<file path="config.mk">
export PLATFORM = asap7
export DESIGN_NAME = imem_loader
export DESIGN_NICKNAME = d
export VERILOG_FILES = /design/src/rtl/imem_loader_pkg.sv /design/src/rtl/imem_loader_word_assembler.sv /design/src/rtl/imem_loader.sv
export SDC_FILE = /design/constraint.sdc
export NUM_CORES = 1
export LEC_CHECK = 0
export ABC_AREA = 0
export BUFFER_PORTS_ARGS = -buffer_cell BUFx2_ASAP7_75t_R
export CORE_ASPECT_RATIO = 1.4
export CORE_MARGIN = 1.2
export CORE_UTILIZATION = 40
export CORNER = TC
export CTS_CLUSTER_SIZE = 25
export DETAILED_ROUTE_END_ITERATION = 8
export SYNTH_ARGS = -nofsm -noshare
export SYNTH_HDL_FRONTEND = slang
export SYNTH_SLANG_ARGS = --single-unit
export TNS_END_PERCENT = 100
</file>
<file path="constraint.sdc">
# times in ps, capacitances in fF
create_clock -name clk -period 315 [get_ports clk]
set_input_delay 63 -clock clk [delete_from_list [all_inputs] [get_ports clk]]
set_output_delay 63 -clock clk [all_outputs]
set_load 2 [all_outputs]
</file>
<file path="src/rtl/imem_loader_pkg.sv">
// Shared types and constants for the instruction-memory image loader.
package imem_loader_pkg;

  localparam int LEN_W          = 16;
  localparam int BYTES_PER_WORD = 4;

  typedef enum logic [2:0] {
    LEN_HI,
    LEN_LO,
    DATA,
    CSUM,
    DONE,
    ERR_ST
  } state_t;

endpackage

</file>
<file path="src/rtl/imem_loader_word_assembler.sv">
// Packs a byte stream into big-endian 32-bit words; flags the word on its last byte.
module word_assembler
  import imem_loader_pkg::*;
(
  input  logic        clk,
  input  logic        reset,
  input  logic        clear,
  input  logic        byte_valid,
  input  logic [7:0]  byte_data,
  output logic        word_valid,
  output logic [31:0] word
);

  logic [1:0]  cnt;
  logic [23:0] shift;

  // The last byte is not stored; it completes the word combinationally.
  assign word_valid = byte_valid && (cnt == 2'(BYTES_PER_WORD - 1));
  assign word       = {shift, byte_data};

  always_ff @(posedge clk) begin
    if (!reset || clear) begin
      cnt   <= '0;
      shift <= '0;
    end else if (byte_valid) begin
      cnt   <= cnt + 2'd1;
      shift <= {shift[15:0], byte_data};
    end
  end

endmodule

</file>
<file path="src/rtl/imem_loader.sv">
// Streams a length/payload/checksum frame into instruction memory and releases the CPU once verified.
module imem_loader
  import imem_loader_pkg::*;
#(
  parameter int unsigned DEPTH     = 256,
  parameter logic [31:0] BASE_ADDR = 32'h0000_0000
) (
  input  logic              clk,
  input  logic              reset,
  input  logic [7:0]        in_data,
  input  logic              in_valid,
  output logic              in_ready,
  input  logic              restart,
  output logic              im_we,
  output logic [31:0]       im_addr,
  output logic [31:0]       im_wdata,
  output logic              cpu_hold,
  output logic              load_done,
  output logic              load_err,
  output logic [LEN_W-1:0]  words_loaded
);

  // state  | meaning
  // LEN_HI | waiting for upper byte of word count
  // LEN_LO | waiting for lower byte of word count
  // DATA   | receiving payload bytes, writing each completed word
  // CSUM   | waiting for checksum byte
  // DONE   | image verified, CPU released
  // ERR_ST | length or checksum error, CPU held

  state_t             state, state_next;
  logic [7:0]         len_hi_q;
  logic [LEN_W-1:0]   len_q;
  logic [LEN_W-1:0]   len_n;
  logic [7:0]         csum;
  logic               xfer;
  logic               restart_go;
  logic               word_valid;
  logic [31:0]        word;
  logic               last_word;

  assign xfer       = in_valid && in_ready;
  assign len_n      = {len_hi_q, in_data};
  assign restart_go = restart && (state == DONE || state == ERR_ST);
  assign last_word  = word_valid && ((words_loaded + 16'd1) == len_q);

  word_assembler u_asm (
    .clk        (clk),
    .reset      (reset),
    .clear      (restart_go),
    .byte_valid (xfer && (state == DATA)),
    .byte_data  (in_data),
    .word_valid (word_valid),
    .word       (word)
  );

  always_ff @(posedge clk) begin
    if (!reset) state <= LEN_HI;
    else        state <= state_next;
  end

  always_comb begin
    state_next = state;
    case (state)
      LEN_HI: if (xfer) state_next = LEN_LO;
      LEN_LO: begin
        if (xfer) begin
          if (32'(len_n) > DEPTH) state_next = ERR_ST;
          else if (len_n == '0)   state_next = CSUM;
          else                    state_next = DATA;
        end
      end
      DATA:   if (last_word) state_next = CSUM;
      CSUM:   if (xfer) state_next = (in_data == csum) ? DONE : ERR_ST;
      DONE,
      ERR_ST: if (restart) state_next = LEN_HI;
      default: state_next = LEN_HI;
    endcase
  end

  // Status outputs follow the next state so they are valid in the same cycle the state is entered.
  always_ff @(posedge clk) begin
    if (!reset) begin
      in_ready     <= 1'b1;
      cpu_hold     <= 1'b1;
      load_done    <= 1'b0;
      load_err     <= 1'b0;
      im_we        <= 1'b0;
      im_addr      <= BASE_ADDR;
      im_wdata     <= '0;
      words_loaded <= '0;
      len_hi_q     <= '0;
      len_q        <= '0;
      csum         <= '0;
    end else begin
      in_ready  <= (state_next != DONE) && (state_next != ERR_ST);
      cpu_hold  <= (state_next != DONE);
      load_done <= (state_next == DONE);
      load_err  <= (state_next == ERR_ST);
      im_we     <= word_valid;

      if (word_valid) begin
        im_wdata     <= word;
        im_addr      <= BASE_ADDR + {14'b0, words_loaded, 2'b00};
        words_loaded <= words_loaded + 16'd1;
      end

      if (xfer && state == LEN_HI) len_hi_q <= in_data;
      if (xfer && state == LEN_LO) len_q    <= len_n;
      if (xfer && state == DATA)   csum     <= csum ^ in_data;

      if (restart_go) begin
        words_loaded <= '0;
        csum         <= '0;
      end
    end
  end

endmodule
</file>
==> results of run 1 <==
routing by layer:
metal  GRT usage [%]  vias up
M1                 -     2348
M2              14.3     3159
M3              16.8      246
M4              2.47       76
M5              2.74        0
M6                 0        0
M7                 0        -
layout make-up:
cell class              count  area [sq um]  share of cell area [%]
flip-flops and latches    130          37.9                    36.3
multi-input cells         366          39.8                    38.2
tie cells                  16         0.700                   0.671
clock inverters             6         0.904                   0.867
well taps                 128          3.73                    3.58
repair buffers            127          10.5                    10.0
inverters                 102          4.48                    4.29
clock buffers              26          6.28                    6.03
report_power, final:
| group | switching, mW | internal (mW) |
|---|---|---|
| sequential | 0.0192 | 0.528 |
| combinational | 0.0719 | 0.0741 |
| clock | 0.224 | 0.439 |
worst max-delay path, cell delays in order, from the launching register on:
cell and delay [ps]:
DFFHQNx1 55, OR5x1 62, BUFx6f 27, OR4x2 51
XNOR2x1 30, XNOR2x1 25, AND2x2 21, AO32x2 34
worst paths after layout:
check                                             startpoint                           end  cells past startpoint
worst max-delay path            words_loaded[0]$_SDFFE_PP0P_           state[0]$_SDFF_PN0_                      7
worst min-delay path                              in_data[6]          csum[6]$_SDFFE_PP0P_                      3
worst max register to register  words_loaded[0]$_SDFFE_PP0P_           state[0]$_SDFF_PN0_                      7
worst min register to register  words_loaded[2]$_SDFFE_PP0P_  words_loaded[2]$_SDFFE_PP0P_                      2
cell families after synthesis:
logic type                count (synthesis)  share of synthesized area [%]
AOI/OAI and AO/OA                       149                           19.7
other                                     1                         0.0502
and+or+nand+nor                         183                           19.6
xor gates and xnor gates                 34                           6.32
DFF                                     130                           43.5
buffers and inverters                   167                           10.9
cell usage in the layout, fill, tap and decap left out, types with 2 or more instances in the layout:
cell type and count:
DFFHQNx1 130, NAND2x1 108, INVx1 101, OA211x2 98, BUFx2 80, BUFx3 39, BUFx10 20, AND3x1 19
TIELOx1 16, XNOR2x2 15, XOR2x2 15, AO21x1 14, OR3x1 12, OA21x2 10, AND2x2 9, AOI21x1 8
NOR2x1 7, OAI21x1 7, BUFx6f 7, AO32x1 6, AND5x1 5, BUFx24 5, OR2x2 4, AND4x1 4
XNOR2x1 4, OR5x1 3, OR4x1 3, INVx6 3, OR4x2 2, NOR3x1 2, OAI22x1 2, INVx5 2
synth_stat cells, types with 8 or more instances:
cell,number,area (sq um)
OA211x2,98,11.4
INVx1,101,4.42
OA21x2,10,1.02
DFFHQNx1,130,37.9
AO21x1,14,1.22
XOR2x2,15,2.41
AND2x2,9,0.787
XNOR2x2,15,2.41
AOI21x1,8,0.933
OR3x1,12,1.05
AND3x1,19,1.66
BUFx2,59,4.30
NAND2x1,108,9.45
flip-flops by register name, summed over array words and instances, names as in the netlist, 2 cells and up:
register,count
state,3
len_hi_q,8
u_asm.cnt,2
im_addr,16
u_asm.shift,24
len_q,16
im_wdata,32
words_loaded,16
csum,8
per-stage QoR:
stage | util, % | instance area [sq um] | hold WS (ps) | worst slack (ps)
5_1_grt | 48.6 | 104 | 15.6 | -3.96
2_1_floorplan | - | 87.9 | 62.2 | -6.83
6_report | 48.6 | 104 | 19.3 | 3.59
3_5_place_dp | 45.2 | 97.0 | 71.0 | 1.10
3_3_place_gp | 45.2 | 97.0 | 70.2 | 2.08
4_1_cts | 48.6 | 104 | 16.6 | 0.438
==> impl_metrics.env, run 1 <==
export IMPL_cts_tree="built"
export IMPL_cts_setup_buffers=0
export IMPL_route_m3_wl_microns=956
export IMPL_ys_flop_type="DFFHQNx1"
export IMPL_synth_cell_area_sq_um=87.2
export IMPL_clock_latency_ps=86
export IMPL_crit_arrival_ps=389
export IMPL_wl_m2_microns=656
export IMPL_gp_congestion=0.598
export IMPL_dp_cells=868
export IMPL_status="finished, final reports clean"
export IMPL_tns_ps=0
export IMPL_hold_class="in -> reg"
export IMPL_dieHeight_microns=19.9
export IMPL_via_per_inst=6.47
export IMPL_fill_cells=1086
export IMPL_slew_violations=0
export IMPL_vias=5829
export IMPL_ys_types=38
export IMPL_track_usage_pct=7.52
export IMPL_reg2reg_slack_ps=4
export IMPL_routed_wl_microns=1790
export IMPL_cp_max_fo=5
export IMPL_h_tree_depth=4
export IMPL_route_detailed_drc=0
export IMPL_synthCells=664
export IMPL_antenna_cells_inserted=0
export IMPL_vdd_drop_max_mv=4.23
export IMPL_required_ps=393
export IMPL_cts_hold_buf=0
export IMPL_ys_ff_latch=130
export IMPL_yosysWarnings=1
export IMPL_ys_seq_area_share_pct=43.5
export IMPL_relSlewSlack_pct=67.8
export IMPL_clk_path_buf_depth=2
export IMPL_drt_pass1_iterations=3
export IMPL_drt_iter0_markers=146
export IMPL_dp_hpwl_microns=1310
export IMPL_rsz0062_at_grt="true"
export IMPL_cts_made_buffers=17
export IMPL_end_kind="flip-flop"
export IMPL_hold_viol_final=0
export IMPL_cts_resized=0
export IMPL_grt_first_pass_wirelength_microns=2810
export IMPL_wl_m4_microns=107
export IMPL_skew_ps=6.07
export IMPL_final_nets=772
export IMPL_timing_final_crit_period_ps=311
export IMPL_clk_pin_slew_worst_paths_ps=15
export IMPL_ant_nets=0
export IMPL_top_layer="M5"
export IMPL_finalNonFillerCells=901
export IMPL_cellPowerDensity_nw_per_um2=13000
export IMPL_grt_start_max_net_pins=52
export IMPL_p_total_mw=1.36
export IMPL_io_buffers=80
export IMPL_worstSetupPathType="reg -> reg"
export IMPL_p_leak_nw=107
export IMPL_cts_root_buffer="BUFx4"
export IMPL_coreArea_sq_um=215
export IMPL_die_w_microns=14.9
export IMPL_grt_pass1_vias=5628
export IMPL_fmax_mhz=3210
export IMPL_cts_sinks=130
export IMPL_async_flop_share_pct=0
export IMPL_routedWlPerCell_microns=1.98
export IMPL_setup_violations=0
export IMPL_drv_cap=0
export IMPL_start_kind="flip-flop"
export IMPL_dieArea_sq_um=296
export IMPL_fin_crit_sh_pct=98.9
export IMPL_num_rows=64
export IMPL_tightest_slew_ps=103
export IMPL_start_util_pct=40.6
export IMPL_drive_above_1_share_pct=41.5
export IMPL_area_growth_pct=19.6
export IMPL_syn_mean_instance_area_sq_um=0.131
export IMPL_io_pins=97
export IMPL_grt_remaining_overflow=0
(Power assumes the default switching activity.)
==> run 2, diff against run 1 <==
- clock period: 315 -> 350 ps (I/O delays scaled with it)
==> run 2 against run 1 <==
Net effect:
- die area unchanged
- cell count down 2.1%
- global-route usage down 0.22 points
- clock skew about the same
- routed wire length down 3.1%
- non-clock buffer count down 18
- fmax down 5.6%
- largest cell class unchanged
- worst hold slack better by 14 ps
- flip-flop and latch count unchanged
- clock power down 26%
- critical path depth unchanged
==> impl_metrics.env, run 2 (synthesis gave the netlist of run 1 again) <==
export IMPL_drt_pass1_iterations=4
export IMPL_drive_above_1_share_pct=40.1
export IMPL_dieHeight_microns=19.9
export IMPL_mostFrequentLayoutCells="130 x DFFHQNx1, 108 x NAND2x1, 101 x INVx1, 98 x OA211x2, 80 x BUFx2"
export IMPL_p_leak_nw=101
export IMPL_skew_ps=6.08
export IMPL_clk_pin_slew_worst_paths_ps=16
export IMPL_largest_reg_flops=32
export IMPL_crit_arrival_ps=399
export IMPL_fill_cells=1076
export IMPL_h_tree_depth=4
export IMPL_drt_iter0_markers=134
export IMPL_track_usage_pct=7.30
export IMPL_final_common_cell="DFFHQNx1"
export IMPL_clock_latency_ps=85
export IMPL_holdCritStartpoint="in_data[3]"
export IMPL_end_kind="flip-flop"
export IMPL_vias=5701
export IMPL_tightest_slew_ps=101
export IMPL_fmax_mhz=3030
export IMPL_p_sw_uw=281
export IMPL_relSlewSlack_pct=68.4
export IMPL_fin_crit_sh_pct=94.3
export IMPL_cts_made_buffers=17
export IMPL_required_ps=419
export IMPL_pwr_share_comb_pct=11.3
export IMPL_hold_viol_final=0
export IMPL_dp_cells=851
export IMPL_place_area_sq_um=95.1
export IMPL_dieArea_sq_um=296
export IMPL_grt_pass1_vias=5500
export IMPL_coreArea_sq_um=215
export IMPL_cts_setup_buffers=0
export IMPL_p_sw_share_pct=25.4
export IMPL_vdd_drop_max_mv=3.08
export IMPL_final_core_util_pct=47.0
export IMPL_antenna_cells_inserted=0
export IMPL_p_total_mw=1.11
export IMPL_io_buffers=80
export IMPL_io_pins=97
export IMPL_regArea_sq_um=37.9
export IMPL_final_nets=754
export IMPL_rsz0062_at_grt="false"
export IMPL_cts_hold_buf=0
export IMPL_finalNonFillerCells=882
export IMPL_p_int_uw=826
export IMPL_wl_m4_microns=104
export IMPL_grt_first_pass_wirelength_microns=2740
export IMPL_route_m3_wl_microns=907
export IMPL_dp_hpwl_microns=1280
export IMPL_multi_input_area_sq_um=39.8
export IMPL_top_layer="M5"
export IMPL_path_cells="OR5x1, BUFx6f, OR4x2, NOR2x2, XNOR2x1, AND5x2, AO32x2"
export IMPL_seqPwrFrac_pct=44.6
export IMPL_cts_resized=0
export IMPL_start_util_pct=40.6
export IMPL_area_growth_pct=15.7
export IMPL_fin_area_sq_um=101
export IMPL_pwr_share_clk_pct=44.1
export IMPL_route_detailed_drc=0
export IMPL_cts_root_buffer="BUFx4"
export IMPL_worstSetupPathType="reg -> reg"
export IMPL_grt_remaining_overflow=0
export IMPL_cts_tree="built"
export IMPL_cpMaxStageDelayCell="OR5x1"
export IMPL_status="finished, final reports clean"
export IMPL_tns_ps=0
export IMPL_top_regs="im_wdata x32, u_asm.shift x24"
export IMPL_hold_class="in -> reg"
export IMPL_cts_sinks=130
export IMPL_cellPowerDensity_nw_per_um2=11000
export IMPL_wl_m2_microns=644
export IMPL_start_kind="flip-flop"
export IMPL_drv_cap=0
export IMPL_slew_violations=0
export IMPL_cp_max_fo=5
export IMPL_die_w_microns=14.9
export IMPL_slowest_delay_ps=68
export IMPL_routed_wl_microns=1730
export IMPL_ant_nets=0
export IMPL_crit_reg2reg_launch="words_loaded[4]$_SDFFE_PP0P_"
export IMPL_clk_path_buf_depth=2
export IMPL_largest_register="im_wdata"
export IMPL_gp_congestion=0.554
export IMPL_crit_start="words_loaded[4]$_SDFFE_PP0P_"
export IMPL_grt_start_max_net_pins=52
export IMPL_via_per_inst=6.46
export IMPL_routedWlPerCell_microns=1.96
export IMPL_setup_violations=0
export IMPL_timing_final_crit_period_ps=330
export IMPL_num_rows=64
[run 2: final cells by class]
cell class | instances | share of cell area (%)
clock buffers | 20 | 4.41
clock inverters | 11 | 1.30
inverters | 102 | 4.44
multi-input cells | 366 | 39.4
flip-flops and latches | 130 | 37.6
well taps | 128 | 3.70
tie cells | 16 | 0.694
repair buffers | 109 | 8.47
[run 2: power groups by stage]
| stage | clock network, mW | logic [mW] | registers (mW) |
|---|---|---|---|
| CTS | 0.493 | 0.125 | 0.494 |
| global route | 0.509 | 0.132 | 0.494 |
| global placement | 0 | 0.124 | 0.508 |
| detailed placement | 0 | 0.125 | 0.508 |
| floorplan | 0 | 0.114 | 0.506 |
| finish | 0.488 | 0.125 | 0.494 |
[run 2: through the flow]
stage               setup WS [ps]  hold WS, ps
detailed placement           18.2         70.5
global route                 14.8         28.2
CTS                          21.4         31.4
finish                       20.0         33.6
global placement             17.9         69.4
floorplan                    13.8         62.2
[run 2: critical path, delay by kind of cell, from the launching register on]
kind	cells	cell delay [ps]
flops	1	54
xor+xnor	1	27
compound gates	1	27
simple gates	4	175
buf+inv	1	29
[run 2: metal layers]
layer	vias to the layer above	track usage, %
M4	74	2.42
M6	0	0
M5	0	2.78
M7	-	0
M2	3049	14.2
M1	2314	-
M3	264	16.0
[run 2: final timing paths]
check                                                     end  slack, ps  depth (start not counted)
worst max-delay path                      state[0]$_SDFF_PN0_         20                          7
worst min-delay path                 im_wdata[3]$_SDFFE_PN0P_         34                          2
worst max register to register            state[0]$_SDFF_PN0_         20                          7
worst min register to register  words_loaded[10]$_SDFFE_PP0P_         71                          2
==> run 3, diff against run 2 <==
- CORE_UTILIZATION: 40 -> 30
==> run 3 against run 2 <==
Net effect:
- fmax rose by 3.7%
- total power down 2.7%
- clock power down 6.1%
- setup slack better by 12 ps
- die area is 28% higher
- core utilization decreased by 12 points
- flip-flop and latch count did not move
- critical path depth stayed put
- count of clock-buffer cells in the layout unchanged
- highest routed layer unchanged
- clock skew decreased by 0.82 ps
==> impl_metrics.env, run 3 (synthesis gave the netlist of run 1 again) <==
export IMPL_cpMaxStageDelayCell="DFFHQNx1"
export IMPL_tightest_slew_ps=144
export IMPL_crit_reg2reg_launch="words_loaded[3]$_SDFFE_PP0P_"
export IMPL_dpl_worst_slack_ps=19.8
export IMPL_final_common_cell="DFFHQNx1"
export IMPL_cts_resized=0
export IMPL_mostFrequentLayoutCells="130 x DFFHQNx1, 108 x NAND2x1, 101 x INVx1, 98 x OA211x2, 80 x BUFx2"
export IMPL_relSlewSlack_pct=55.0
export IMPL_start_util_pct=30.4
export IMPL_skew_ps=5.26
export IMPL_top_regs="im_wdata x32, u_asm.shift x24"
export IMPL_gp_congestion=0.518
export IMPL_crit_family="simple AND/OR/NAND/NOR gates"
export IMPL_final_nets=755
export IMPL_vdd_drop_max_mv=3.13
export IMPL_crit_buf_inv=1
export IMPL_p_leak_nw=100
export IMPL_r2r_end="state[0]$_SDFF_PN0_"
export IMPL_hold_class="in -> reg"
export IMPL_start_kind="flip-flop"
export IMPL_dieArea_sq_um=379
export IMPL_setup_violations=0
export IMPL_pwr_share_comb_pct=11.7
export IMPL_cts_sinks=130
export IMPL_routed_wl_microns=1830
export IMPL_cts_made_buffers=17
export IMPL_cts_root_buffer="BUFx4"
export IMPL_dp_hpwl_microns=1310
export IMPL_pwr_share_clk_pct=42.5
export IMPL_reg2reg_slack_ps=32
export IMPL_grt_first_pass_wirelength_microns=2820
export IMPL_dieHeight_microns=22.6
export IMPL_fill_cells=1370
export IMPL_cts_hold_buf=0
export IMPL_vias=5781
export IMPL_hold_end="u_asm.shift[1]$_SDFFE_PP0P_"
export IMPL_tns_ps=0
export IMPL_r2r_cells=7
export IMPL_fmax_mhz=3140
export IMPL_p_sw_uw=293
export IMPL_grt_pass1_vias=5388
export IMPL_hold_viol_final=0
export IMPL_slowest_delay_ps=54
export IMPL_p_int_uw=784
export IMPL_clock_latency_ps=84
export IMPL_io_buffers=80
export IMPL_h_tree_depth=4
export IMPL_cts_setup_buffers=0
export IMPL_clk_pin_slew_worst_paths_ps=17
export IMPL_drt_pass1_iterations=4
export IMPL_route_detailed_drc=0
export IMPL_largest_reg_flops=32
export IMPL_io_pins=97
export IMPL_drt_iter0_markers=152
export IMPL_fin_crit_sh_pct=90.9
export IMPL_timing_final_crit_period_ps=318
export IMPL_ant_nets=0
export IMPL_track_usage_pct=5.92
export IMPL_cp_max_fo=8
export IMPL_largest_register="im_wdata"
export IMPL_area_growth_pct=16.5
export IMPL_required_ps=419
export IMPL_num_rows=74
export IMPL_coreArea_sq_um=287
export IMPL_cellPowerDensity_nw_per_um2=10600
export IMPL_antenna_cells_inserted=0
export IMPL_grt_start_max_net_pins=78
export IMPL_cts_tree="built"
export IMPL_p_sw_share_pct=27.2
export IMPL_drv_cap=0
export IMPL_cp_depth=7
export IMPL_die_w_microns=16.8
export IMPL_fin_hold_ws_ps=36.9
export IMPL_clk_path_buf_depth=2
export IMPL_end_kind="flip-flop"
export IMPL_grt_remaining_overflow=0
export IMPL_path_cells="OR5x1, BUFx3, OR4x2, NOR2x2, XNOR2x1, AND5x2, AO32x2"
export IMPL_crit_arrival_ps=387
export IMPL_seqPwrFrac_pct=45.8
export IMPL_slew_violations=0
export IMPL_rsz0062_at_grt="false"
export IMPL_holdCritStartpoint="in_data[1]"
export IMPL_min_path_cells=2
export IMPL_routedWlPerCell_microns=2.03
export IMPL_setup_slack_ps=31.8
export IMPL_drive_above_1_share_pct=40.2
export IMPL_via_per_inst=6.39
export IMPL_status="finished, final reports clean"
export IMPL_worstSetupPathType="reg -> reg"
[run 3: cell types whose count changed in the layout (fill, tap and decap cells not counted), sizes merged]
cell / delta
INV: -1
BUF: +1
CKINVDC: +2
[run 3: power groups by stage]
stage          Sequential, mW  Combinational, mW  Clock (mW)
3_5_place_dp            0.508              0.126           0
3_3_place_gp            0.508              0.126           0
6_report                0.493              0.126       0.458
5_1_grt                 0.494              0.133       0.478
2_1_floorplan           0.506              0.114           0
4_1_cts                 0.493              0.127       0.462
[run 3: worst max path at each step]
stage,from,to,slack (ps)
after floorplan,words_loaded[3]$_SDFFE_PP0P_,state[0]$_SDFF_PN0_,14
after global placement,in_valid,words_loaded[0]$_SDFFE_PP0P_,21
after detailed placement,in_valid,words_loaded[0]$_SDFFE_PP0P_,20
after CTS,words_loaded[3]$_SDFFE_PP0P_,state[0]$_SDFF_PN0_,31
after global routing,words_loaded[3]$_SDFFE_PP0P_,state[0]$_SDFF_PN0_,26
final,words_loaded[3]$_SDFFE_PP0P_,state[0]$_SDFF_PN0_,32
[run 3: stage by stage]
stage          power [mW]  utilization, %  area, sq um  std cells
2_1_floorplan       0.620               -         87.8        679
4_1_cts              1.08            35.4          102        904
3_3_place_gp        0.634            33.4         95.8        872
3_5_place_dp        0.633            33.4         95.8        872
6_report             1.08            35.4          102        904
5_1_grt              1.10            35.4          102        904
[run 3: area by class of cell]
class                      instances  area, sq um  share of cell area (%)
clock inverter                    12         2.00                    1.97
tap                              148         4.32                    4.25
multi-input combinational        366         39.8                    39.1
inverter                         102         4.48                    4.41
sequential                       130         37.9                    37.3
tie                               16        0.700                   0.689
clock buffer                      20         3.81                    3.75
timing repair buffer             110         8.63                    8.50
[run 3: routing by layer]
layer / vias up / track usage, % / wire (microns)
M5: 0 / 1.91 / 53
M1: 2316 / - / -
M2: 3154 / 12.5 / 723
M3: 245 / 12.5 / 948
M6: 0 / 0 / 0
M7: - / 0 / 0
M4: 66 / 1.80 / 108
